### src/rtl/pool2_f2_writer_pkg.sv
// Shared definitions for the pool2 -> f2_ram writer: lane geometry,
// RAM address width and the frame control state encoding.
package pool2_f2_writer_pkg;

  localparam int LANES  = 6;
  localparam int LANE_W = 16;
  localparam int WORD_W = LANES * LANE_W;
  localparam int ADDR_W = 10;

  typedef enum logic [1:0] {
    IDLE = 2'd0,
    RUN  = 2'd1,
    DONE = 2'd2
  } state_t;

endpackage

### src/rtl/pool2_f2_writer_pool_max_lanes.sv
// Lane-wise signed maximum of two packed 6x16-bit words.
// Ties return b, which is bit-identical to a in that case.
module pool_max_lanes
  import pool2_f2_writer_pkg::*;
(
  input  logic [WORD_W-1:0] a,
  input  logic [WORD_W-1:0] b,
  output logic [WORD_W-1:0] y
);

  // Each lane is compared as a two's-complement value independently.
  always_comb begin
    y = '0;
    for (int k = 0; k < LANES; k++) begin
      y[k*LANE_W +: LANE_W] =
        ($signed(a[k*LANE_W +: LANE_W]) > $signed(b[k*LANE_W +: LANE_W])) ?
        a[k*LANE_W +: LANE_W] : b[k*LANE_W +: LANE_W];
    end
  end

endmodule

### src/rtl/pool2_f2_writer.sv
// 2x2 stride-2 max pooling of the conv2 output stream, writing one pooled
// 6-lane word per window into f2_ram. Even rows build half-window maxima in a
// line buffer; odd rows fold them with the current pair to finish windows.
module pool2_f2_writer
  import pool2_f2_writer_pkg::*;
#(
  parameter int MAP_W     = 10,
  parameter int MAP_H     = 10,
  parameter int N_GROUPS  = 3,
  parameter int BASE_ADDR = 0
) (
  input  logic              clk,
  input  logic              rst,
  input  logic              start,
  input  logic              conv_valid,
  input  logic [WORD_W-1:0] conv_data,
  output logic              conv_ready,
  output logic [WORD_W-1:0] f2_wdata,
  output logic              f2_wr_en,
  output logic [ADDR_W-1:0] f2_waddr,
  output logic              busy,
  output logic              done
);

  localparam int HALF_W    = MAP_W / 2;
  localparam int HALF_H    = MAP_H / 2;
  localparam int GRP_WORDS = HALF_W * HALF_H;
  localparam int COL_W     = (MAP_W > 1) ? $clog2(MAP_W) : 1;
  localparam int ROW_W     = (MAP_H > 1) ? $clog2(MAP_H) : 1;
  localparam int GRP_W     = (N_GROUPS > 1) ? $clog2(N_GROUPS) : 1;
  localparam int LB_W      = (HALF_W > 1) ? $clog2(HALF_W) : 1;

  state_t             state;
  logic [COL_W-1:0]   col;
  logic [ROW_W-1:0]   row;
  logic [GRP_W-1:0]   grp;

  logic [WORD_W-1:0]  pair_q;
  logic [WORD_W-1:0]  line_buf [HALF_W];

  logic               beat_fire;
  logic               last_col;
  logic               last_row;
  logic               last_grp;
  logic               win_done;
  logic               final_beat;
  logic [LB_W-1:0]    lb_idx;
  logic [WORD_W-1:0]  lb_rd;
  logic [WORD_W-1:0]  max_lb;
  logic [WORD_W-1:0]  max_pair;
  logic [ADDR_W-1:0]  addr_next;

  assign beat_fire  = conv_valid & conv_ready;
  assign last_col   = (col == COL_W'(MAP_W - 1));
  assign last_row   = (row == ROW_W'(MAP_H - 1));
  assign last_grp   = (grp == GRP_W'(N_GROUPS - 1));
  assign win_done   = beat_fire & row[0] & col[0];
  assign final_beat = beat_fire & last_col & last_row & last_grp;
  assign lb_idx     = LB_W'(col >> 1);
  assign lb_rd      = line_buf[lb_idx];

  pool_max_lanes u_max_lb (
    .a (lb_rd),
    .b (conv_data),
    .y (max_lb)
  );

  pool_max_lanes u_max_pair (
    .a (pair_q),
    .b (conv_data),
    .y (max_pair)
  );

  // Output word address; arithmetic is modulo 2^ADDR_W so it wraps naturally.
  always_comb begin
    addr_next = ADDR_W'(BASE_ADDR)
              + ADDR_W'(grp) * ADDR_W'(GRP_WORDS)
              + ADDR_W'(row >> 1) * ADDR_W'(HALF_W)
              + ADDR_W'(col >> 1);
  end

  // Pooling storage: always written before being read, so it carries no reset.
  always_ff @(posedge clk) begin
    if (beat_fire) begin
      if (!row[0]) begin
        if (!col[0]) pair_q <= conv_data;
        else         line_buf[lb_idx] <= max_pair;
      end else if (!col[0]) begin
        pair_q <= max_lb;
      end
    end
  end

  // Frame control, raster counters and registered write-port outputs.
  always_ff @(posedge clk or posedge rst) begin
    if (rst) begin
      state      <= IDLE;
      col        <= '0;
      row        <= '0;
      grp        <= '0;
      conv_ready <= 1'b0;
      busy       <= 1'b0;
      done       <= 1'b0;
      f2_wr_en   <= 1'b0;
      f2_waddr   <= '0;
      f2_wdata   <= '0;
    end else begin
      f2_wr_en <= 1'b0;
      done     <= 1'b0;
      case (state)
        IDLE: begin
          if (start) begin
            state      <= RUN;
            conv_ready <= 1'b1;
            busy       <= 1'b1;
            col        <= '0;
            row        <= '0;
            grp        <= '0;
          end
        end
        RUN: begin
          if (beat_fire) begin
            col <= last_col ? '0 : col + 1'b1;
            if (last_col) begin
              row <= last_row ? '0 : row + 1'b1;
              if (last_row) grp <= last_grp ? '0 : grp + 1'b1;
            end
            if (win_done) begin
              f2_wr_en <= 1'b1;
              f2_wdata <= max_pair;
              f2_waddr <= addr_next;
            end
            if (final_beat) begin
              state      <= DONE;
              conv_ready <= 1'b0;
              busy       <= 1'b0;
            end
          end
        end
        DONE: begin
          state <= IDLE;
          done  <= 1'b1;
        end
        default: state <= IDLE;
      endcase
    end
  end

endmodule

### config.mk
export PLATFORM = ihp-sg13g2
export DESIGN_NAME = pool2_f2_writer
export DESIGN_NICKNAME = d
export VERILOG_FILES = /design/src/rtl/pool2_f2_writer_pkg.sv /design/src/rtl/pool2_f2_writer_pool_max_lanes.sv /design/src/rtl/pool2_f2_writer.sv
export SDC_FILE = /design/constraint.sdc
export NUM_CORES = 1
export LEC_CHECK = 0
export ABC_AREA = 1
export ABC_CLOCK_PERIOD_IN_PS = 8119
export BUFFER_PORTS_ARGS = -buffer_cell sg13g2_buf_2
export CAP_MARGIN = 20
export CORE_AREA = 18 18 394 303
export DETAILED_ROUTE_END_ITERATION = 12
export DIE_AREA = 0 0 412 321
export PLACE_DENSITY = 0.87
export SYNTH_ARGS = -nofsm -noshare
export SYNTH_HDL_FRONTEND = slang
export SYNTH_SLANG_ARGS = --single-unit
export TNS_END_PERCENT = 10
### constraint.sdc
create_clock -name clk -period 8.12 [get_ports clk]
set_input_delay 1.218 -clock clk [delete_from_list [all_inputs] [get_ports clk]]
set_output_delay 1.218 -clock clk [all_outputs]
set_load 0.01 [all_outputs]
==> flow_metrics.py, run 1 <==
metrics = {
    "outcome": {
        "status": "finished, violations left",
        "violations": "max-fanout violations",
    },
    "cts": {
        "insertion_delay_ns": 0.35,
        "htree_levels": 4,
        "clockRootBuffer": "buf_16",
        "cts.clk_slew.worst_paths_ns": 0.02,
        "cts_setup_buffers": 0,
        "clk_path_buf_depth": 3,
        "cts_resized": 0,
        "hold_buffers": 0,
        "cts_tree": "done",
        "cts_made_buffers": 104,
        "cts_num_sinks": 694,
    },
    "power_and_ir_drop": {
        "power_density_mw_per_mm2": 99.5,
        "max-vdd-ir-drop_mv": 2.96,
        "leakagePower_nw": 2290,
    },
    "timing": {
        "finalCriticalPeriod_ns": 3.68,
        "slew_viol_final": 0,
        "rsz0062_at_grt": "no",
        "finalSetupViolations": 0,
        "fin_skew_ns": 0.0213,
        "fin_hold_ws_ns": 0.284,
        "max_slew.worst_pin.slew_ns": 0.906,
        "max_freq_ghz": 0.272,
        "period_share_pct": 45.3,
        "setup_tns_ns": 0,
        "hold_viol": 0,
        "fanout_violations": 1,
        "slew_headroom_pct": 63.9,
    },
    "setup_path": {
        "cp_max_fo": 8,
        "cp-startpoint": "col[3]",
        "crit_path_frequent_cell": "nand2_1",
        "crit_buf_inv": 6,
        "worstPathArrival_ns": 3.90,
        "crit_family": "simple AND/OR/NAND/NOR gates",
        "critPathMaxStageDelay_ns": 0.74,
        "timing.rr.end": "pair_q[53]",
        "worst_path_max_delay_cell": "nor3_1",
        "r2r_start": "col[3]",
        "r2r_cells": 27,
        "start_kind": "flip-flop",
        "end_kind": "flip-flop",
        "regToRegSetupSlack_ns": 4.44,
        "critPathKind": "flip-flop to flip-flop",
        "required_ns": 8.34,
    },
    "worst_hold_path": {
        "hold_path.class": "flip-flop to flip-flop",
        "holdPathEnd": "done",
        "hp-start": "state[0]",
        "whs_path_depth": 1,
    },
    "routing": {
        "first_pass_iters": 5,
        "routed_wl_mm": 142,
        "remaining_drc_errors": 0,
        "drt-wirelength-per-cell_um": 25.8,
        "vias": 33400,
        "viasPerCell": 6.06,
        "ant_nets": 0,
        "drt_iter0_drc": 2310,
    },
    "floorplan": {
        "start_util_pct": 64.2,
        "die_w_um": 412,
        "fp.dieH_um": 321,
        "core_mm2": 0.106,
        "tap_cells": 0,
        "ios": 210,
        "rows": 75,
        "die_area_mm2": 0.132,
    },
    "synth": {
        "avgSynthCellArea_um2": 14.7,
        "yosys_warnings": 1,
        "synthCells": 4658,
        "synth_ff_type": "dfrbpq_1",
        "synthesis.area_mm2": 0.0683,
        "ys_ff_latch": 694,
        "synth_common_cells": "694 x dfrbpq_1, 620 x nand2_1, 561 x inv_1",
        "netlist.area_leader.share_pct": 49.8,
        "yosysMostFrequentCell": "dfrbpq_1",
        "ys_types": 40,
        "yosys-top-cells-area": "dfrbpq_1 50%, nand3_1 7.0%, nand2_1 6.6%",
        "yosysSeqAreaShare_pct": 49.8,
        "synth_top_cell_by_area": "dfrbpq_1",
    },
    "cells_and_area": {
        "nets": 5602,
        "area_delta_synth_final_pct": 13.2,
        "n_antenna_cell": 0,
        "drive_gt1_share_pct": 7.55,
        "fill_cells": 4750,
    },
    "run": {
        "cap_violations": 0,
    },
    "placement": {
        "place_congestion": 0.505,
        "portBuffers": 206,
        "hpwl_mm": 109,
    },
    "global_routing": {
        "grt_usage_pct": 13.7,
        "grt_pass1_vias": 33200,
        "overflow": 0,
        "grt_max_degree": 17,
        "antenna_found_initial": 0,
        "grt_pass1_wl_mm": 222,
    },
}
## registers in the layout, indices dropped and copies added, names as in the netlist
register	count
pair_q	96
busy	1
col	4
f2_wdata	96
done	1
row	4
f2_waddr	7
line_buf	480
grp	2
state	2
f2_wr_en	1
## worst max-delay path by stage
stage | end | slack, ns | cells after the start
after CTS | pair_q[53] | 4.45 | 27
after global routing | pair_q[53] | 4.08 | 27
after floorplan | busy | 4.67 | 1
after detailed placement | f2_wdata[58] | 4.50 | 14
after global placement | f2_wdata[62] | 4.54 | 14
final | pair_q[53] | 4.44 | 27
## cell type report
cell class / count / area, um^2 / area share, %
flip-flops and latches: 694 / 34000 / 44.0
multi-input cells: 2983 / 26300 / 34.0
clock buffers: 113 / 5130 / 6.63
repair buffers: 566 / 4480 / 5.80
tie cells: 579 / 4200 / 5.44
inverters: 574 / 3200 / 4.14
clock inverters: 1 / 7.26 / 0.00939
## per-stage QoR
step                      utilization [%]  setup WS, ns  std cells  power, mW  instance area (um^2)
final                                72.6          4.44       5510       7.69                 77300
after global routing                 72.6          4.08       5510       7.84                 77300
after CTS                            72.6          4.45       5510       7.68                 77300
after detailed placement             67.8          4.50       5396       4.66                 72200
after global placement               67.8          4.54       5396       4.66                 72200
after floorplan                         -          4.67       5235       4.62                 72500
## placed cells by master, fill, tap and decap left out, types with 3 or more instances in the layout
| cell type | Yosys | layout |
|---|---|---|
| a221oi_1 | 64 | 64 |
| xor2_1 | 9 | 9 |
| or2_1 | 10 | 10 |
| nor2_2 | 4 | 4 |
| buf_1 | 281 | 360 |
| tielo | 1 | 3 |
| dfrbpq_1 | 694 | 694 |
| and2_1 | 12 | 12 |
| and3_1 | 3 | 3 |
| nand2_2 | 46 | 46 |
| inv_2 | 9 | 10 |
| buf_2 | 39 | 206 |
| nor2_1 | 503 | 503 |
| a21oi_1 | 364 | 364 |
| nand2b_1 | 26 | 26 |
| nor3_1 | 47 | 47 |
| xnor2_1 | 16 | 16 |
| nand3_1 | 524 | 524 |
| nand2_1 | 620 | 620 |
| o21ai_1 | 424 | 424 |
| nor4_2 | 6 | 6 |
| nand3b_1 | 6 | 6 |
| a21oi_2 | 16 | 16 |
| tiehi | 1 | 576 |
| a21o_1 | 5 | 5 |
| a22oi_1 | 173 | 173 |
| buf_16 | 24 | 113 |
| nor4_1 | 19 | 19 |
| inv_1 | 561 | 561 |
| nor2b_1 | 53 | 53 |
| nand4_1 | 21 | 21 |
| nor3_2 | 8 | 8 |
## power by group
| group | switching [mW] | internal (mW) |
|---|---|---|
| Combinational | 0.167 | 0.0445 |
| Sequential | 0 | 4.43 |
| Clock | 1.03 | 2.02 |
| Total | 1.19 | 6.49 |
## metal layers
layer	GRT usage [%]	wire length, um	share of wire, %	vias to the layer above
Metal1	-	-	-	17000
Metal3	22.5	64600	45	1202
Metal4	0.530	7740	5.4	16
Metal2	32.8	69600	49	15200
Metal5	0	93	0.065	-
## cells by family after synthesis
group / Yosys count / share of synthesized area [%]
buffers and inverters: 979 / 11.7
DFF: 694 / 49.8
and+or+nand+nor: 1912 / 22.9
other: 2 / 0.0213
xor gates and xnor gates: 25 / 0.532
AOI/OAI and AO/OA: 1046 / 15.0
## worst reg2reg max path, stage delays in order (launching register included)
cell	delay, ns
dfrbpq_1	0.25
buf_1	0.20
nor3_1	0.74
buf_1	0.39
buf_1	0.30
nand2_1	0.11
nand3_1	0.06
inv_1	0.04
nand2_1	0.09
nor2_1	0.06
a21oi_1	0.12
nand2_1	0.08
nand2_1	0.04
nand2_1	0.05
nand2_1	0.04
nand2_1	0.05
nand2_1	0.04
nand2_1	0.05
nand2_1	0.04
nand2_1	0.05
nand2_1	0.05
nand2_2	0.05
nand2_2	0.04
buf_1	0.15
buf_1	0.19
nand3_1	0.12
nand3_1	0.09
nand2_1	0.09
Note: power is estimated with default switching activity, not from simulation.
==> inputs of run 2 (changes only) <==
--- a/config.mk
+++ b/config.mk
@@ -6,13 +6,13 @@
 export NUM_CORES = 1
 export LEC_CHECK = 0
 export ABC_AREA = 1
-export ABC_CLOCK_PERIOD_IN_PS = 8119
+export ABC_CLOCK_PERIOD_IN_PS = 3300
 export BUFFER_PORTS_ARGS = -buffer_cell sg13g2_buf_2
 export CAP_MARGIN = 20
-export CORE_AREA = 18 18 394 303
+export CORE_AREA = 18 18 426 328
 export DETAILED_ROUTE_END_ITERATION = 12
-export DIE_AREA = 0 0 412 321
-export PLACE_DENSITY = 0.87
+export DIE_AREA = 0 0 444 346
+export PLACE_DENSITY = 0.78
 export SYNTH_ARGS = -nofsm -noshare
 export SYNTH_HDL_FRONTEND = slang
 export SYNTH_SLANG_ARGS = --single-unit
==> constraint.sdc (replaced) <==
create_clock -name clk -period 3.3 [get_ports clk]
set_input_delay 0.495 -clock clk [delete_from_list [all_inputs] [get_ports clk]]
set_output_delay 0.495 -clock clk [all_outputs]
set_load 0.01 [all_outputs]
==> run 2 against run 1 <==
  * The flow still finishes with violations (max-fanout violations)
  * Sequential power increased by 150%
  * Core utilization shrank 10 points
  * Hold slack worse by 0.0035 ns
  * Final area rose by 0.52%
  * Register-to-register slack worse by 4.0 ns
  * Sequential share of layout area shrank 0.23 points
  * Final cell count rose by 0.62%
  * Via count fell by 0.53%
  * Flip-flop and latch count is the same
  * Combinational power increased by 150%
  * Critical path type unchanged
  * Critical endpoint is now pair_q[55]
==> flow_metrics.py, run 2 (synthesized netlist as in run 1, its figures left out) <==
metrics = {
    "routing": {
        "remaining_drc_errors": 0,
        "viasPerCell": 5.99,
        "first_pass_iters": 5,
        "drt-wirelength-per-cell_um": 26.6,
        "routed_wl_mm": 147,
        "drt_iter0_drc": 1789,
        "ant_nets": 0,
        "vias": 33200,
    },
    "timing": {
        "max_freq_ghz": 0.344,
        "hold_viol": 0,
        "rsz0062_at_grt": "no",
        "fanout_violations": 1,
        "slew_viol_final": 0,
        "finalSetupViolations": 0,
        "setup_tns_ns": 0,
        "worst_slack_ns": 0.395,
        "slew_headroom_pct": 72.0,
        "period_share_pct": 88.0,
        "fin_hold_ws_ns": 0.281,
        "max_slew.worst_pin.slew_ns": 0.702,
        "fin_skew_ns": 0.0161,
        "finalCriticalPeriod_ns": 2.90,
    },
    "power_and_ir_drop": {
        "power_mw": 19.0,
        "max-vdd-ir-drop_mv": 12.5,
        "leakagePower_nw": 3350,
        "power_density_mw_per_mm2": 244,
    },
    "placement": {
        "place_area_mm2": 0.0726,
        "portBuffers": 206,
        "hpwl_mm": 115,
        "place_congestion": 0.496,
        "dp_slack_ns": 0.439,
    },
    "worst_hold_path": {
        "hold_path.class": "flip-flop to flip-flop",
    },
    "cts": {
        "insertion_delay_ns": 0.36,
        "htree_levels": 4,
        "cts_made_buffers": 104,
        "cts_setup_buffers": 0,
        "cts_resized": 0,
        "cts_num_sinks": 694,
        "hold_buffers": 0,
        "cts_tree": "done",
        "clk_path_buf_depth": 3,
        "cts.clk_slew.worst_paths_ns": 0.03,
        "clockRootBuffer": "buf_16",
    },
    "cells_and_area": {
        "fill_cells": 6527,
        "largest_reg_flops": 480,
        "largest_register": "line_buf",
        "n_antenna_cell": 0,
        "nets": 5636,
        "design_area_mm2": 0.0777,
        "reg_top3": "line_buf x480, f2_wdata x96, pair_q x96",
        "final_cell_mix": "694 x dfrbpq_1, 620 x nand2_1, 576 x tiehi",
        "final_common_cell": "dfrbpq_1",
        "drive_gt1_share_pct": 8.28,
        "area_delta_synth_final_pct": 13.8,
    },
    "global_routing": {
        "grt_max_degree": 17,
        "grt_pass1_vias": 33700,
        "overflow": 0,
        "grt_usage_pct": 12.2,
        "antenna_found_initial": 0,
        "grt_pass1_wl_mm": 227,
    },
    "floorplan": {
        "ios": 210,
        "rows": 81,
        "die_area_mm2": 0.154,
        "core_mm2": 0.125,
        "start_util_pct": 54.7,
        "die_w_um": 444,
        "tap_cells": 0,
        "fp.dieH_um": 346,
    },
    "setup_path": {
        "end_kind": "flip-flop",
        "worstPathArrival_ns": 3.14,
        "start_kind": "flip-flop",
        "critPathKind": "flip-flop to flip-flop",
        "required_ns": 3.53,
        "cp_max_fo": 8,
    },
    "outcome": {
        "status": "finished, violations left",
        "violations": "max-fanout violations",
    },
    "run": {
        "cap_violations": 0,
    },
}
[run 2: cell count changes in the layout (fill, tap and decap cells not counted), sizes merged]
cell	before	now
buf	679	713
[run 2: worst max-delay path: stages (launching register included)]
cell and delay [ns]:
dfrbpq_1 0.28, buf_1 0.22, buf_1 0.20, buf_1 0.19
buf_1 0.21, a221oi_1 0.28, nand2_1 0.16, inv_1 0.08
a221oi_1 0.08, and2_1 0.10, nor2b_1 0.08, and3_1 0.07
nor3_1 0.18, buf_1 0.22, buf_1 0.19, nand3_1 0.13
nand3_1 0.08, nand2_1 0.05
[run 2: path summary, 6_finish.rpt]
kind	startpoint	end	slack, ns	cells past startpoint
setup / recovery	col[3]	pair_q[55]	0.40	17
hold / removal	state[0]	done	0.28	1
setup reg to reg	col[3]	pair_q[55]	0.40	17
hold reg to reg	state[0]	done	0.28	1
max in group asynchronous	rst	f2_wdata[10]	1.83	5
min in group asynchronous	rst	f2_waddr[0]	0.84	2
[run 2: where the power goes]
| part | internal [mW] | switching (mW) |
|---|---|---|
| logic | 0.111 | 0.409 |
| clock network | 4.97 | 2.57 |
| registers | 10.9 | 0 |
[run 2: routing by layer]
metal	global-route usage [%]	wire, um
Metal2	27.6	71600
Metal3	21.4	70400
Metal4	0.153	5100
Metal5	0	133
[run 2: area by class of cell]
cell class              count  area [um^2]  area share [%]
inverters                 574         3200            4.12
multi-input cells        2983        26300            33.8
tie cells                 579         4200            5.41
clock buffers             113         5130            6.60
clock inverters             1         7.26         0.00934
repair buffers            600         4880            6.28
flip-flops and latches    694        34000            43.8
[run 2: metrics by stage]
step | utilization, % | std cells
detailed placement | 58.2 | 5430
global route | 62.3 | 5544
finish | 62.3 | 5544
global placement | 58.2 | 5430
CTS | 62.3 | 5544
floorplan | - | 5235
==> inputs of run 3 (changes only) <==
--- a/config.mk
+++ b/config.mk
@@ -9,10 +9,10 @@
 export ABC_CLOCK_PERIOD_IN_PS = 3300
 export BUFFER_PORTS_ARGS = -buffer_cell sg13g2_buf_2
 export CAP_MARGIN = 20
-export CORE_AREA = 18 18 426 328
+export CORE_AREA = 18 18 372 375
 export DETAILED_ROUTE_END_ITERATION = 12
-export DIE_AREA = 0 0 444 346
-export PLACE_DENSITY = 0.78
+export DIE_AREA = 0 0 390 393
+export PLACE_DENSITY_LB_ADDON = 0.12
 export SYNTH_ARGS = -nofsm -noshare
 export SYNTH_HDL_FRONTEND = slang
 export SYNTH_SLANG_ARGS = --single-unit
==> run 3 against run 2 <==
  * Combinational power fell by 2%
  * Setup slack improved by 0.087 ns
  * Fmax rose by 3.1%
  * Non-clock buffer count rose by 9
  * Via count fell by 2.0%
  * Final cell count rose by 0.16%
  * Final area barely moved
  * Flip-flop and latch count did not move
  * The flow still finishes with violations (max-fanout violations)
  * Hold slack improved by 0.0095 ns
==> flow_metrics.py, run 3 (synthesized netlist as in run 1, its figures left out) <==
metrics = {
    "timing": {
        "period_share_pct": 85.4,
        "setup_tns_ns": 0,
        "slew_headroom_pct": 80.4,
        "max_slew.worst_pin.slew_ns": 0.491,
        "slew_viol_final": 0,
        "hold_viol": 0,
        "max_freq_ghz": 0.355,
        "finalSetupViolations": 0,
        "finalCriticalPeriod_ns": 2.82,
        "fanout_violations": 1,
        "rsz0062_at_grt": "no",
        "worst_slack_ns": 0.483,
        "fin_skew_ns": 0.00961,
    },
    "setup_path": {
        "required_ns": 3.53,
        "end_kind": "flip-flop",
        "worstPathArrival_ns": 3.04,
        "cp_max_fo": 8,
        "r2r_cells": 24,
        "critPathKind": "flip-flop to flip-flop",
        "start_kind": "flip-flop",
    },
    "power_and_ir_drop": {
        "power_density_mw_per_mm2": 244,
        "leakagePower_nw": 3370,
        "max-vdd-ir-drop_mv": 14.6,
    },
    "routing": {
        "route.metal4.wl_mm": 4.68,
        "routed_wl_mm": 144,
        "first_pass_iters": 5,
        "route.metal3.wl_mm": 65.5,
        "ant_nets": 0,
        "viasPerCell": 5.86,
        "remaining_drc_errors": 0,
        "wl_metal2_mm": 73.4,
        "drt_iter0_drc": 2018,
        "vias": 32600,
        "drt-wirelength-per-cell_um": 25.9,
    },
    "global_routing": {
        "grt_pass1_wl_mm": 222,
        "grt_usage_pct": 12.0,
        "grt_pass1_vias": 32700,
        "antenna_found_initial": 1,
        "grtUsagemetal2_pct": 29.0,
        "overflow": 0,
        "use_metal3_pct": 19.8,
        "metal4_usage_pct": 0.0878,
        "grt_max_degree": 17,
        "grt.busiest_layer": "Metal2",
    },
    "placement": {
        "portBuffers": 206,
        "place_area_mm2": 0.0726,
        "hpwl_mm": 113,
        "dp_slack_ns": 0.259,
        "place_inst": 5439,
        "place_congestion": 0.498,
    },
    "floorplan": {
        "fp.dieH_um": 393,
        "tap_cells": 0,
        "die_w_um": 390,
        "rows": 94,
        "start_util_pct": 54.3,
        "die_area_mm2": 0.153,
        "core_mm2": 0.126,
        "ios": 210,
    },
    "cells_and_area": {
        "n_antenna_cell": 0,
        "largest_reg_flops": 480,
        "design_area_mm2": 0.0777,
        "fin_util_pct": 61.8,
        "drive_gt1_share_pct": 8.28,
        "nets": 5645,
        "final_cell_mix": "694 x dfrbpq_1, 620 x nand2_1, 576 x tiehi",
        "finalNonFillerCells": 5553,
        "final_common_cell": "dfrbpq_1",
        "largest_register": "line_buf",
        "area_delta_synth_final_pct": 13.9,
        "reg_top3": "line_buf x480, f2_wdata x96, pair_q x96",
        "fill_cells": 6735,
    },
    "cts": {
        "clk_path_buf_depth": 3,
        "cts_made_buffers": 104,
        "cts.clk_slew.worst_paths_ns": 0.03,
        "cts_tree": "done",
        "htree_levels": 4,
        "cts_num_sinks": 694,
        "clockRootBuffer": "buf_16",
        "hold_buffers": 0,
        "insertion_delay_ns": 0.35,
    },
    "run": {
        "cap_violations": 0,
    },
    "outcome": {
        "violations": "max-fanout violations",
        "status": "finished, violations left",
    },
    "worst_hold_path": {
        "hold_path.class": "flip-flop to flip-flop",
        "whs_path_depth": 2,
    },
}
==> run 3: report_power, final <==
part           internal, mW  total [mW]  switching (mW)
registers              10.9        10.9               0
clock network          4.97        7.53            2.56
logic                 0.110       0.509           0.398
==> run 3: path summary, 6_finish.rpt <==
kind | startpoint | end | slack, ns
max | col[1] | pair_q[64] | 0.48
min | pair_q[86] | pair_q[86] | 0.29
max reg2reg | col[1] | pair_q[64] | 0.48
min reg2reg | pair_q[86] | pair_q[86] | 0.29
max in group asynchronous | rst | f2_wdata[43] | 1.86
min in group asynchronous | rst | f2_wdata[11] | 0.67
==> run 3: layout make-up <==
cell class                 count  area [um^2]  area share (%)
clock buffer                 113         5130            6.59
clock inverter                 1         7.26         0.00934
inverter                     574         3200            4.12
multi-input combinational   2983        26300            33.8
sequential                   694        34000            43.7
tie                          579         4200            5.41
timing repair buffer         609         4920            6.33
==> run 3: critical path, stage by stage, from the launching register on <==
cell      delay [ns]
dfrbpq_1        0.34
inv_8           0.06
nor3_2          0.23
buf_2           0.23
buf_4           0.15
buf_2           0.14
nand2_1         0.07
nand2_1         0.04
a21oi_1         0.03
nand2_1         0.08
nor2_1          0.05
a21oi_1         0.09
nand2_1         0.09
o21ai_1         0.05
a21oi_1         0.08
o21ai_1         0.09
nand2_1         0.06
nand2_1         0.04
nand2b_1        0.08
nand2_2         0.05
buf_1           0.17
buf_1           0.22
nand3_1         0.11
nand3_1         0.07
nand2_1         0.05
==> run 3: per-layer routing <==
layer | up-vias | share of wire [%]
Metal5 | - | 0.065
Metal3 | 757 | 46
Metal1 | 17100 | -
Metal2 | 14700 | 51
Metal4 | 16 | 3.3
==> run 3: what timing repair did <==
| item | in CTS | in global routing |
|---|---|---|
| endpoints found under the hold margin | 0 | 0 |
| setup endpoints to repair | 0 | 16 |
| gates resized for setup | 0 | 1 |
| setup buffers | 0 | 0 |
==> run 3: stage by stage <==
stage / hold WS, ns / total power [mW]
detailed placement: 0.282 / 11.5
global placement: 0.284 / 11.5
global route: 0.307 / 19.3
CTS: 0.289 / 19.0
floorplan: 0.269 / 11.4
finish: 0.290 / 18.9
